`src/rtl/ext_bus_timer_slave.sv`:
```
// ext_bus_timer_slave
//
// Memory-mapped timer/compare peripheral on the external bus. It accepts one
// enable/write/size/address/data transfer at a time and completes it with a
// one-cycle ready pulse after WAIT_STATES wait cycles. It also drives a level
// interrupt (IE & MATCH), which the MMU clears with an acknowledge pulse.
//
// Register map (word offset addr[3:2] inside the 16-byte window at BASE_ADDR):
//   0x0 CTRL    [0] EN, [1] IE, [2] AUTO_RELOAD, [31:16] PRESCALE
//   0x4 COUNT
//   0x8 COMPARE
//   0xC STATUS  [0] MATCH, [1] OVF (write-1-to-clear)
//
// Ports:
//   clk         in   single clock, rising edge
//   reset       in   asynchronous, active-high
//   bus_en_i    in   transfer request, held until bus_rdy_o is seen
//   bus_we_i    in   1 = write, 0 = read
//   bus_size_i  in   00 byte, 01 half, 10/11 word
//   bus_addr_i  in   byte address
//   bus_data_i  in   right-justified write data
//   bus_data_o  out  right-justified read data, 0 unless bus_rdy_o
//   bus_rdy_o   out  one-cycle transfer-complete pulse
//   intr_o      out  level interrupt to the MMU
//   intr_ack_i  in   interrupt acknowledge pulse
//
// The register layout assumes DATA_WIDTH = 32.

module ext_bus_timer_slave #(
    parameter int unsigned ADDR_WIDTH  = 16,
    parameter int unsigned DATA_WIDTH  = 32,
    parameter logic [ADDR_WIDTH-1:0] BASE_ADDR = 16'hF000,
    parameter int unsigned WAIT_STATES = 2
) (
    input  logic                  clk,
    input  logic                  reset,
    input  logic                  bus_en_i,
    input  logic                  bus_we_i,
    input  logic [1:0]            bus_size_i,
    input  logic [ADDR_WIDTH-1:0] bus_addr_i,
    input  logic [DATA_WIDTH-1:0] bus_data_i,
    output logic [DATA_WIDTH-1:0] bus_data_o,
    output logic                  bus_rdy_o,
    output logic                  intr_o,
    input  logic                  intr_ack_i
);

    typedef enum logic [1:0] {StIdle, StWait, StAck, StHold} state_e;

    localparam logic [DATA_WIDTH-1:0] CtrlMask = 32'hFFFF_0007;

    state_e                  state_q, state_d;
    logic [3:0]              wait_cnt_q, wait_cnt_d;
    logic                    latch_req;

    logic                    req_we_q;
    logic [1:0]              req_size_q;
    logic [ADDR_WIDTH-1:0]   req_addr_q;
    logic [DATA_WIDTH-1:0]   req_data_q;

    logic [DATA_WIDTH-1:0]   ctrl_q, ctrl_d;
    logic [DATA_WIDTH-1:0]   count_q, count_d;
    logic [DATA_WIDTH-1:0]   compare_q, compare_d;
    logic                    match_q, match_d;
    logic                    ovf_q, ovf_d;
    logic [15:0]             pre_q, pre_d;

    // ------------------------------------------------------------------
    // Bus FSM
    // ------------------------------------------------------------------
    always_comb begin
        state_d    = state_q;
        wait_cnt_d = wait_cnt_q;
        latch_req  = 1'b0;
        unique case (state_q)
            StIdle: begin
                if (bus_en_i) begin
                    latch_req  = 1'b1;
                    wait_cnt_d = WAIT_STATES[3:0];
                    state_d    = (WAIT_STATES == 0) ? StAck : StWait;
                end
            end
            StWait: begin
                // One WAIT cycle per wait state; the <= guards a zero count.
                if (wait_cnt_q <= 4'd1) begin
                    state_d = StAck;
                end else begin
                    wait_cnt_d = wait_cnt_q - 4'd1;
                end
            end
            StAck: begin
                state_d = StHold;
            end
            StHold: begin
                // Wait for the master to release the enable so a held
                // request is never serviced twice.
                if (!bus_en_i) begin
                    state_d = StIdle;
                end
            end
            default: state_d = StIdle;
        endcase
    end

    always_ff @(posedge clk or posedge reset) begin
        if (reset) begin
            state_q    <= StIdle;
            wait_cnt_q <= 4'd0;
            req_we_q   <= 1'b0;
            req_size_q <= 2'b00;
            req_addr_q <= '0;
            req_data_q <= '0;
        end else begin
            state_q    <= state_d;
            wait_cnt_q <= wait_cnt_d;
            if (latch_req) begin
                req_we_q   <= bus_we_i;
                req_size_q <= bus_size_i;
                req_addr_q <= bus_addr_i;
                req_data_q <= bus_data_i;
            end
        end
    end

    // ------------------------------------------------------------------
    // Decode and lane alignment of the latched request
    // ------------------------------------------------------------------
    logic                  ack;
    logic                  in_window;
    logic [1:0]            reg_sel;
    logic [1:0]            lane;
    logic                  wr_fire;
    logic                  wr_ctrl, wr_count, wr_compare, wr_status;
    logic [DATA_WIDTH-1:0] wmask;
    logic [DATA_WIDTH-1:0] wdata_al;
    logic [DATA_WIDTH-1:0] rd_word;

    assign ack       = (state_q == StAck);
    assign in_window = (req_addr_q[ADDR_WIDTH-1:4] == BASE_ADDR[ADDR_WIDTH-1:4]);
    assign reg_sel   = req_addr_q[3:2];
    assign lane      = req_addr_q[1:0];
    assign wr_fire   = ack && req_we_q && in_window;

    assign wr_ctrl    = wr_fire && (reg_sel == 2'd0);
    assign wr_count   = wr_fire && (reg_sel == 2'd1);
    assign wr_compare = wr_fire && (reg_sel == 2'd2);
    assign wr_status  = wr_fire && (reg_sel == 2'd3);

    // Place the right-justified write data into its byte lanes; wmask marks
    // which lanes the transfer actually touches.
    always_comb begin
        wmask    = '0;
        wdata_al = '0;
        case (req_size_q)
            2'b00: begin
                wmask    = 32'h0000_00FF << {lane, 3'b000};
                wdata_al = {24'h0, req_data_q[7:0]} << {lane, 3'b000};
            end
            2'b01: begin
                if (lane[1]) begin
                    wmask    = 32'hFFFF_0000;
                    wdata_al = {req_data_q[15:0], 16'h0};
                end else begin
                    wmask    = 32'h0000_FFFF;
                    wdata_al = {16'h0, req_data_q[15:0]};
                end
            end
            default: begin
                wmask    = '1;
                wdata_al = req_data_q;
            end
        endcase
    end

    function automatic logic [DATA_WIDTH-1:0] merge(input logic [DATA_WIDTH-1:0] old,
                                                    input logic [DATA_WIDTH-1:0] data,
                                                    input logic [DATA_WIDTH-1:0] mask);
        return (old & ~mask) | (data & mask);
    endfunction

    always_comb begin
        rd_word = '0;
        case (reg_sel)
            2'd0:    rd_word = ctrl_q;
            2'd1:    rd_word = count_q;
            2'd2:    rd_word = compare_q;
            default: rd_word = {30'h0, ovf_q, match_q};
        endcase
    end

    assign bus_rdy_o  = ack;
    assign bus_data_o = (ack && !req_we_q && in_window) ? (rd_word >> {lane, 3'b000}) : '0;

    // ------------------------------------------------------------------
    // Timer
    // ------------------------------------------------------------------
    logic        ctrl_en;
    logic        ctrl_ie;
    logic        ctrl_auto;
    logic [15:0] prescale;
    logic        tick;
    logic        set_match, set_ovf;
    logic [1:0]  w1c;

    assign ctrl_en   = ctrl_q[0];
    assign ctrl_ie   = ctrl_q[1];
    assign ctrl_auto = ctrl_q[2];
    assign prescale  = ctrl_q[31:16];
    assign tick      = ctrl_en && (pre_q == prescale);

    assign set_match = tick && (count_q == compare_q);
    assign set_ovf   = tick && (count_q == '1);
    assign w1c       = wr_status ? (wdata_al[1:0] & wmask[1:0]) : 2'b00;

    always_comb begin
        ctrl_d    = wr_ctrl ? (merge(ctrl_q, wdata_al, wmask) & CtrlMask) : ctrl_q;
        compare_d = wr_compare ? merge(compare_q, wdata_al, wmask) : compare_q;

        pre_d = pre_q;
        if (wr_ctrl) begin
            pre_d = '0;
        end else if (ctrl_en) begin
            pre_d = tick ? 16'd0 : pre_q + 16'd1;
        end

        // A bus write wins over the tick; all-ones wraps to 0 via the +1.
        count_d = count_q;
        if (wr_count) begin
            count_d = merge(count_q, wdata_al, wmask);
        end else if (tick) begin
            count_d = (set_match && ctrl_auto) ? '0 : count_q + 32'd1;
        end

        // Setting a flag wins over clearing it in the same cycle.
        match_d = set_match | (match_q & ~(w1c[0] | intr_ack_i));
        ovf_d   = set_ovf   | (ovf_q   & ~w1c[1]);
    end

    always_ff @(posedge clk or posedge reset) begin
        if (reset) begin
            ctrl_q    <= '0;
            count_q   <= '0;
            compare_q <= '0;
            match_q   <= 1'b0;
            ovf_q     <= 1'b0;
            pre_q     <= '0;
        end else begin
            ctrl_q    <= ctrl_d;
            count_q   <= count_d;
            compare_q <= compare_d;
            match_q   <= match_d;
            ovf_q     <= ovf_d;
            pre_q     <= pre_d;
        end
    end

    assign intr_o = ctrl_ie & match_q;

endmodule
```
`config.mk`:
```
export PLATFORM = ihp-sg13g2
export DESIGN_NAME = ext_bus_timer_slave
export DESIGN_NICKNAME = d
export VERILOG_FILES = /design/src/rtl/ext_bus_timer_slave.sv
export SDC_FILE = /design/constraint.sdc
export NUM_CORES = 1
export LEC_CHECK = 0
export BUFFER_PORTS_ARGS = -buffer_cell sg13g2_buf_2
export CAP_MARGIN = 20
export CORE_ASPECT_RATIO = 1.4
export CORE_MARGIN = 20
export CORE_UTILIZATION = 45
export CTS_CLUSTER_DIAMETER = 80
export DETAILED_ROUTE_END_ITERATION = 12
export HOLD_SLACK_MARGIN = 0.1
export PLACE_DENSITY = 0.73
export SLEW_MARGIN = 40
export SYNTH_ARGS = -nofsm -noshare
export SYNTH_HDL_FRONTEND = slang
export SYNTH_SLANG_ARGS = --single-unit
export TNS_END_PERCENT = 50
```
`constraint.sdc`:
```
create_clock -name clk -period 3.65 [get_ports clk]
set_input_delay 0.73 -clock clk [delete_from_list [all_inputs] [get_ports clk]]
set_output_delay 0.73 -clock clk [all_outputs]
set_load 0.01 [all_outputs]
```
==> reports/results.tsv, run 1 <==
metric	value	unit
I/O pins	89	
dpl hpwl	30400	um
CP dominant cell by count	buf_1	
final hold violations	0	
total gr overflow	0	
commonest cells after routing, fill and taps aside	dfrbpq_1 (158), nand2_1 (100), buf_2 (89), mux2_1 (88), o21ai_1 (88)	
synth unique cells	37	
Vias/cell	7.02	
vias in the first global route	8089	
Crit Path Category	register to primary output	
slowest CP cell	nor3_1	
worst path required time	2.92	ns
Nets	1234	
worst-path maximum fanout	8	
Power Dens Cells	314	nW/um2
CTS tree	done	
Longest Clk Path Bufs	3	
Buf/Inv on CP	4	
failing checks	fanout limit	
CP endpoint kind	primary output	
drt pass-1 iters	4	
Total Neg Setup Slack	0	ns
GRT Total Usage	9.20	%
Synth Area per Inst	16.3	um2
Wirelength per Cell	32.7	um
Comb power frac	19.4	%
Worst Setup SP	req_addr_q[3]$_DFFE_PP0P_	
Hold Path Sink	ovf_q$_DFF_PP0_	
setup repair bufs after CTS	0	
PortBufs	88	
largest net degree at the start of global routing	17	
Arr. time, crit path	2.23	ns
sequential-to-total area share from yosys stat	44.6	%
CP peak stage delay	0.27	ns
non-filler cells, final	1179	
Seq pwr share	49.4	%
CTS sink cnt	158	
H-tree depth	5	
Tmin final	2.96	ns
relative slew slack	78.1	%
clk_skew	0.0210	ns
Crit path max-delay family	buffers and inverters	
YS warnings	1	
# DRC	0	
core region area	37600	um2
startpoint types	register	
max-slew violation count	0	
Post-Syn Nets	1122	
Slew @ Worst Pin	0.549	ns
Post-CTS Hold Buffers	0	
Die W	206	um
synthesized flop and latch total	158	
max frequency	337	MHz
Synth Instances	1067	
Critical Path, Cell by Cell	buf_1 -> buf_1 -> buf_1 -> mux2_1 -> a22oi_1 -> mux2_1 -> and2_1 -> nor3_1 -> buf_2	
r2r setup slk	1.43	ns
switching power	1.46	mW
Worst Hold Class	register to register	
Initial Util	46.2	%
Tap Count	0	
placed cells	1128	
Tcrit/Tclk final	81.2	%
reg2reg end	count_q[16]$_DFFE_PP0P_	
# setup viols final	0	
synthesized area	17300	um2
clk root buf	buf_8	
switch share	24.2	%
clock group share of total power	31.2	%
CTS resizes	0	
Int Power	4.58	mW
DR vias	8274	
unrepaired setup endpoints after global routing	no	
maximum VDD drop	6320	uV
hold depth	2	
max-cap violation count	0	
R2R Path Start	ctrl_q[19]$_DFFE_PP0P_	
commonest non-fill, non-tap cell in the layout	dfrbpq_1	
CTS clock-pin slew for the worst setup and hold paths	0.03	ns
run status	finished, violations left	
GPL Wtd Cong	0.524	
Total Wirelength	38600	um
first-pass GRT wire length	57500	um
1st-iter DRT viols	576	
# fillers	2132	
cts bufs inserted	49	
R2R cell count	9	
share of layout cells above drive strength 1	12.6	%
max-fanout violation count	1	
Antenna Violating Nets Remaining	0	
row cnt	60	
initial antenna violation count	0	
die height	272	um
Layout area overhead	10.7	%
total die area	56100	um2
HP Start	ovf_q$_DFF_PP0_	
n_diodes	0	
Clk Latency, worst-skew pair	0.38	ns
Leak	1260	nW
-- power groups by stage --
stage          combinational [mW]  sequential, mW  clock (mW)
3_3_place_gp                 1.13            3.00           0
2_1_floorplan               0.927            2.88           0
4_1_cts                      1.15            2.99        1.89
5_1_grt                      1.26            3.02        1.97
6_report                     1.17            2.99        1.88
3_5_place_dp                 1.14            3.00           0
-- cell families (layout without fill, tap and decap cells) --
kind of cell	count (synthesis)	count (layout)	synth area share, %
AOI/OAI and AO/OA	227	227	13.4
xor gates and xnor gates	67	67	5.61
buffers and inverters	142	254	7.20
DFF	158	158	44.6
muxes	90	90	9.64
and+or+nand+nor	383	383	19.6
-- flip-flops by register name, summed over array words and instances, names as in the netlist --
| register | count |
|---|---|
| ctrl_q | 19 |
| req_data_q | 32 |
| req_size_q | 2 |
| compare_q | 32 |
| state_q | 2 |
| pre_q | 16 |
| wait_cnt_q | 4 |
| ovf_q | 1 |
| match_q | 1 |
| req_addr_q | 16 |
| req_we_q | 1 |
| count_q | 32 |
-- cell type report --
class                   instances  area [um2]  area share, %
clock buffers                  49        1500           7.83
multi-input cells             767        8360           43.5
repair buffers                175        1440           7.49
clock inverters                 2        10.9         0.0567
flip-flops and latches        158        7740           40.3
inverters                      28         158          0.822
-- tightest hold or removal path: cells and delay by family (launching register included) --
family          cells  cell delay (ns)
compound gates      2             0.08
flops               1             0.17
-- synthesized netlist by cell type --
cell      instances  area [um2]
a21o_1           16         203
a21oi_1          49         445
a21oi_2           1        14.5
a221oi_1         18         261
a22oi_1          55         597
and2_1           30         272
and3_1            7        88.9
and4_1            6        87.1
buf_1            65         472
buf_16            1        45.4
buf_2            36         327
buf_4             4        58.1
buf_8             8         189
dfrbpq_1        158        7740
inv_1            27         147
inv_4             1        10.9
mux2_1           88        1600
mux4_1            2        76.2
nand2_1         100         726
nand2b_1         10        90.7
nand3_1          29         263
nand3b_1         10         127
nand4_1          21         229
nor2_1           75         544
nor2_2            1        10.9
nor2b_1          16         145
nor2b_2           1        12.7
nor3_1           30         272
nor3_2            4        65.3
nor4_1           13         142
nor4_2            2        43.5
o21ai_1          88         798
or2_1            23         209
or3_1             3        38.1
or4_1             2        29.0
xnor2_1          20         290
xor2_1           47         682
-- metal layers --
layer	vias to the layer above	GRT usage [%]	wire length, um
Metal2	3834	22.5	18400
Metal4	8	1.13	3060
Metal1	4070	-	-
Metal5	-	0	54
Metal3	362	14.2	17100
-- worst max-delay path by stage --
| stage | slack (ns) | cells past startpoint | end |
|---|---|---|---|
| finish | 0.69 | 9 | bus_data_o[0] |
| CTS | 0.69 | 9 | bus_data_o[0] |
| detailed placement | 1.10 | 9 | bus_data_o[0] |
| global placement | 1.12 | 9 | bus_data_o[0] |
| global route | 0.55 | 9 | bus_data_o[0] |
| floorplan | 0.02 | 1 | compare_q[0]$_DFFE_PP0P_ |
-- metrics by stage --
| stage | power (mW) | setup slack [ns] | hold slack, ns | util [%] | cell area, um2 |
|---|---|---|---|---|---|
| global route | 6.25 | 0.547 | 0.316 | 51.2 | 19200 |
| CTS | 6.03 | 0.688 | 0.299 | 51.2 | 19200 |
| finish | 6.04 | 0.687 | 0.295 | 51.2 | 19200 |
| detailed placement | 4.15 | 1.10 | 0.291 | 47.1 | 17700 |
| global placement | 4.13 | 1.12 | 0.289 | 47.1 | 17700 |
| floorplan | 3.80 | 0.0225 | 0.270 | - | 17300 |
(Power assumes the default switching activity.)
==> run 2: changes to the inputs <==
==> constraint.sdc (replaced) <==
create_clock -name clk -period 2.7 [get_ports clk]
set_input_delay 0.54 -clock clk [delete_from_list [all_inputs] [get_ports clk]]
set_output_delay 0.54 -clock clk [all_outputs]
set_load 0.01 [all_outputs]
==> reports/results.tsv, run 2 (synthesis gave the netlist of run 1 again) <==
metric	value	unit	change
Nets	1239		+0.41%
Clk Latency, worst-skew pair	0.37	ns	about the same
row cnt	60		unchanged
setup repair bufs after CTS	0		unchanged
Longest Clk Path Bufs	3		unchanged
placed cells	1133		+0.44%
Seq pwr share	49.5	%	about the same
initial antenna violation count	0		unchanged
# setup viols final	0		unchanged
GPL Wtd Cong	0.528		+0.74%
CTS clock-pin slew for the worst setup and hold paths	0.03	ns	about the same
commonest non-fill, non-tap cell in the layout	dfrbpq_1		
dpl cell area	17700	um2	+0.23%
die height	272	um	unchanged
clk_skew	0.00655	ns	-0.0144 ns
max-fanout violation count	1		unchanged
share of layout cells above drive strength 1	12.8	%	+0.12 points
CTS resizes	0		unchanged
worst path required time	2.16	ns	-0.76 ns
Slew @ Worst Pin	0.514	ns	-0.0347 ns
Tap Count	0		unchanged
worst-path maximum fanout	8		unchanged
post-route cell area	19300	um2	+0.21%
maximum VDD drop	8500	uV	+35%
CP endpoint kind	primary output		
first-pass GRT wire length	58400	um	+1.7%
largest net degree at the start of global routing	17		unchanged
total die area	56100	um2	unchanged
unrepaired setup endpoints after global routing	no		
PortBufs	88		unchanged
drt pass-1 iters	5		+1
commonest cells after routing, fill and taps aside	dfrbpq_1 (158), nand2_1 (100), buf_2 (90), buf_1 (89)		
Initial Util	46.2	%	unchanged
Metal3 WL post-DR	17300	um	+1.2%
non-filler cells, final	1184		+0.42%
cts bufs inserted	49		unchanged
run status	finished, violations left		
Crit Path Category	register to primary output		
max-slew violation count	0		unchanged
Wirelength per Cell	32.9	um	+0.43%
total gr overflow	0		unchanged
GRT Total Usage	9.28	%	+0.084 points
DR vias	8390		+1.4%
max frequency	400	MHz	
clk root buf	buf_8		
final hold violations	0		unchanged
Total Neg Setup Slack	0	ns	unchanged
Largest regs	compare_q (32), count_q (32), req_data_q (32)		
# DRC	0		unchanged
max-cap violation count	0		unchanged
Int Power	6.19	mW	+35%
Comb power frac	19.2	%	-0.2 points
CTS sink cnt	158		unchanged
relative slew slack	79.5	%	+1.4 points
Die W	206	um	unchanged
switch share	24.1	%	-0.087 points
n_diodes	0		unchanged
Tcrit/Tclk final	92.6	%	
H-tree depth	5		unchanged
routed length on Metal4	2960	um	-3.4%
I/O pins	89		unchanged
Metal2 wire length	18600	um	+1.3%
Antenna Violating Nets Remaining	0		unchanged
Total Wirelength	38900	um	+0.85%
core region area	37600	um2	unchanged
Worst Hold Class	register to register		
vias in the first global route	8158		+0.85%
switching power	1.96	mW	+34%
Power Dens Cells	423	nW/um2	+35%
Layout area overhead	11.0	%	
CTS tree	done		
Tmin final	2.50	ns	
Post-CTS Hold Buffers	0		unchanged
startpoint types	register		
clock group share of total power	31.3	%	about the same
Vias/cell	7.09		+0.97%
1st-iter DRT viols	607		+5.4%
dpl hpwl	30800	um	+1.4%
Leak	1260	nW	about the same
failing checks	fanout limit		
Final Total Pwr	8.15	mW	+35%
Arr. time, crit path	1.96	ns	-0.27 ns
-- run 2: cell types whose count changed in the layout (fill, tap and decap cells not counted), sizes merged --
cell | previous run | this run
buf | 224 | 229
-- run 2: power by group through the flow --
stage               logic [mW]  registers, mW  clock network (mW)
floorplan                 1.25           3.87                   0
global placement          1.52           4.05                   0
detailed placement        1.54           4.07                   0
CTS                       1.54           4.04                2.56
global route              1.69           4.08                2.66
finish                    1.56           4.03                2.55
-- run 2: critical path: stages (launching register included) --
cell and delay (ns):
dfrbpq_1 0.18, nor4_1 0.20, and4_1 0.28, nand2b_1 0.23, buf_1 0.19, buf_4 0.12
buf_1 0.13, nor3_1 0.15, buf_2 0.12
-- run 2: cell type report --
class,count,area [um2]
sequential,158,7740
clock buffer,49,1500
multi-input combinational,767,8360
clock inverter,2,10.9
inverter,28,160
timing repair buffer,180,1480
fill,2111,18300
-- run 2: final timing paths --
check                           depth (start not counted)                         end  slack (ns)                      start
worst min-delay path                                    2   compare_q[27]$_DFFE_PP0P_        0.31  compare_q[27]$_DFFE_PP0P_
worst max register to register                          8      count_q[9]$_DFFE_PP0P_        0.74    count_q[19]$_DFFE_PP0P_
min in group asynchronous                               3       ctrl_q[0]$_DFFE_PP0P_        0.63                      reset
worst max-delay path                                    8              bus_data_o[20]        0.20  req_addr_q[4]$_DFFE_PP0P_
max in group asynchronous                               5  req_data_q[24]$_DFFE_PP0P_        1.56                      reset
worst min register to register                          2   compare_q[27]$_DFFE_PP0P_        0.31  compare_q[27]$_DFFE_PP0P_
-- run 2: through the flow --
| stage | hold slack [ns] | util (%) | setup slack (ns) |
|---|---|---|---|
| floorplan | 0.270 | - | 0.581 |
| global placement | 0.291 | 47.2 | 0.614 |
| detailed placement | 0.295 | 47.2 | 0.566 |
| CTS | 0.302 | 51.3 | 0.171 |
| global route | 0.305 | 51.3 | 0.0663 |
| finish | 0.305 | 51.3 | 0.200 |
-- run 2: layer usage --
layer	up-vias	part of all wire (%)	GRT usage (%)
Metal1	4074	-	-
Metal2	3934	48	23.4
Metal3	378	44	14.4
Metal4	4	7.6	0.368
Metal5	-	0.13	0
==> run 3: changes to the inputs <==
--- a/config.mk
+++ b/config.mk
@@ -5,7 +5,7 @@
 export SDC_FILE = /design/constraint.sdc
 export NUM_CORES = 1
 export LEC_CHECK = 0
-export BUFFER_PORTS_ARGS = -buffer_cell sg13g2_buf_2
+export BUFFER_PORTS_ARGS = -buffer_cell sg13g2_buf_4
 export CAP_MARGIN = 20
 export CORE_ASPECT_RATIO = 1.4
 export CORE_MARGIN = 20
==> reports/results.tsv, run 3 (synthesis gave the netlist of run 1 again) <==
metric	value	unit	change
run status	finished, violations left		
failing checks	fanout limit		
GRT Total Usage	9.52	%	+0.24 points
switching power	1.98	mW	+1.0%
largest net degree at the start of global routing	17		unchanged
GPL Wtd Cong	0.515		-2.5%
first-pass GRT wire length	59900	um	+2.5%
Arr. time, crit path	2.00	ns	+0.04 ns
relative slew slack	79.9	%	+0.38 points
Antenna Violating Nets Remaining	0		unchanged
Tmin final	2.54	ns	+0.0412 ns
Clk Latency, worst-skew pair	0.37	ns	about the same
maximum VDD drop	5370	uV	-37%
Power Dens Cells	414	nW/um2	-2.1%
commonest non-fill, non-tap cell in the layout	dfrbpq_1		
final hold violations	0		unchanged
row cnt	60		unchanged
Crit path max-delay family	buffers and inverters		
1st-iter DRT viols	629		+3.6%
setup repair bufs after CTS	0		unchanged
max-slew violation count	0		unchanged
CTS resizes	0		unchanged
cts bufs inserted	49		unchanged
clk_skew	0.0131	ns	+0.00659 ns
Total Neg Setup Slack	0	ns	unchanged
commonest cells after routing, fill and taps aside	dfrbpq_1 (158), nand2_1 (100), buf_1 (96)		
Nets	1245		+0.48%
Util after Layout	52.6	%	+1.4 points
non-filler cells, final	1190		+0.51%
Total Wirelength	39900	um	+2.5%
routed length on Metal4	3030	um	+2.5%
Wirelength per Cell	33.5	um	+1.9%
Slew @ Worst Pin	0.505	ns	-0.00944 ns
Critical Path, Cell by Cell	buf_1 -> buf_1 -> mux2_1 -> a22oi_1 -> mux2_1 -> or2_1 -> a21oi_1 -> buf_4		
Crit Path Category	register to primary output		
max-fanout violation count	1		unchanged
Longest Clk Path Bufs	3		unchanged
Post-CTS Hold Buffers	0		unchanged
startpoint types	register		
drt pass-1 iters	5		unchanged
total gr overflow	0		unchanged
Metal3 WL post-DR	17400	um	+0.24%
placed cells	1139		+0.53%
Comb power frac	19.4	%	+0.2 points
max frequency	393	MHz	-1.6%
initial antenna violation count	0		unchanged
CTS tree	done		
slowest CP cell	dfrbpq_1		
# setup viols final	0		unchanged
CP peak stage delay	0.29	ns	about the same
Metal2 wire length	19500	um	+4.7%
Int Power	6.21	mW	+0.41%
clk root buf	buf_8		
Tcrit/Tclk final	94.1	%	+1.5 points
PortBufs	88		unchanged
r2r setup slk	0.65	ns	-0.09 ns
Seq pwr share	49.3	%	-0.2 points
max-cap violation count	0		unchanged
CTS sink cnt	158		unchanged
Vias/cell	7.04		-0.60%
DR vias	8382		-0.095%
Worst Hold Class	register to register		
dpl hpwl	31600	um	+2.5%
CP endpoint kind	primary output		
Buf/Inv on CP	3		-1
unrepaired setup endpoints after global routing	no		
share of layout cells above drive strength 1	12.6	%	-0.15 points
# DRC	0		unchanged
switch share	24.2	%	+0.11 points
n_diodes	0		unchanged
die height	272	um	unchanged
Initial Util	46.2	%	unchanged
H-tree depth	5		unchanged
Layout area overhead	13.9	%	
core region area	37600	um2	unchanged
clock group share of total power	31.3	%	about the same
CTS clock-pin slew for the worst setup and hold paths	0.03	ns	about the same
Tap Count	0		unchanged
vias in the first global route	8253		+1.2%
worst-path maximum fanout	8		unchanged
Die W	206	um	unchanged
Leak	1240	nW	-1.5%
worst path required time	2.16	ns	about the same
total die area	56100	um2	unchanged
I/O pins	89		unchanged
Largest regs	compare_q (32), count_q (32), req_data_q (32)		
-- run 3: through the flow --
stage | total power, mW | setup WS (ns) | area (um2) | hold WS, ns
after floorplan | 5.13 | 0.581 | 17400 | 0.270
after detailed placement | 5.63 | 0.611 | 18300 | 0.294
after global placement | 5.60 | 0.678 | 18300 | 0.290
after global routing | 8.50 | 0.0383 | 19800 | 0.300
final | 8.19 | 0.159 | 19800 | 0.304
after CTS | 8.19 | 0.180 | 19800 | 0.303
-- run 3: worst paths after layout --
path / from / end / cells past startpoint
worst max register to register: state_q[1]$_DFFE_PP0P_ / count_q[14]$_DFFE_PP0P_ / 8
worst max-delay path: req_addr_q[3]$_DFFE_PP0P_ / bus_data_o[4] / 8
max in group asynchronous: reset / req_data_q[18]$_DFFE_PP0P_ / 6
min in group asynchronous: reset / ctrl_q[31]$_DFFE_PP0P_ / 3
worst min-delay path: ovf_q$_DFF_PP0_ / ovf_q$_DFF_PP0_ / 2
worst min register to register: ovf_q$_DFF_PP0_ / ovf_q$_DFF_PP0_ / 2
-- run 3: power by group through the flow --
stage	clock network (mW)	registers, mW	logic (mW)
global placement	0	4.06	1.54
detailed placement	0	4.07	1.56
global route	2.69	4.09	1.73
CTS	2.58	4.04	1.57
finish	2.56	4.04	1.59
floorplan	0	3.87	1.25
-- run 3: cell type report --
class / instances / area, um2
Clock buffer: 49 / 1500
Fill cell: 2091 / 17800
Timing Repair Buffer: 186 / 1990
Multi-Input combinational cell: 767 / 8360
Sequential cell: 158 / 7740
Inverter: 28 / 160
Clock inverter: 2 / 10.9
-- run 3: tightest hold or removal path, stage by stage, from the launching register on --
cell and delay [ns]:
dfrbpq_1 0.18, o21ai_1 0.04, o21ai_1 0.04
-- run 3: metal layers --
layer | global-route usage (%) | part of all wire (%) | up-vias
Metal4 | 0.984 | 7.6 | 4
Metal3 | 14.5 | 44 | 375
Metal5 | 0 | 0.028 | -
Metal2 | 23.8 | 49 | 3920
Metal1 | - | - | 4083
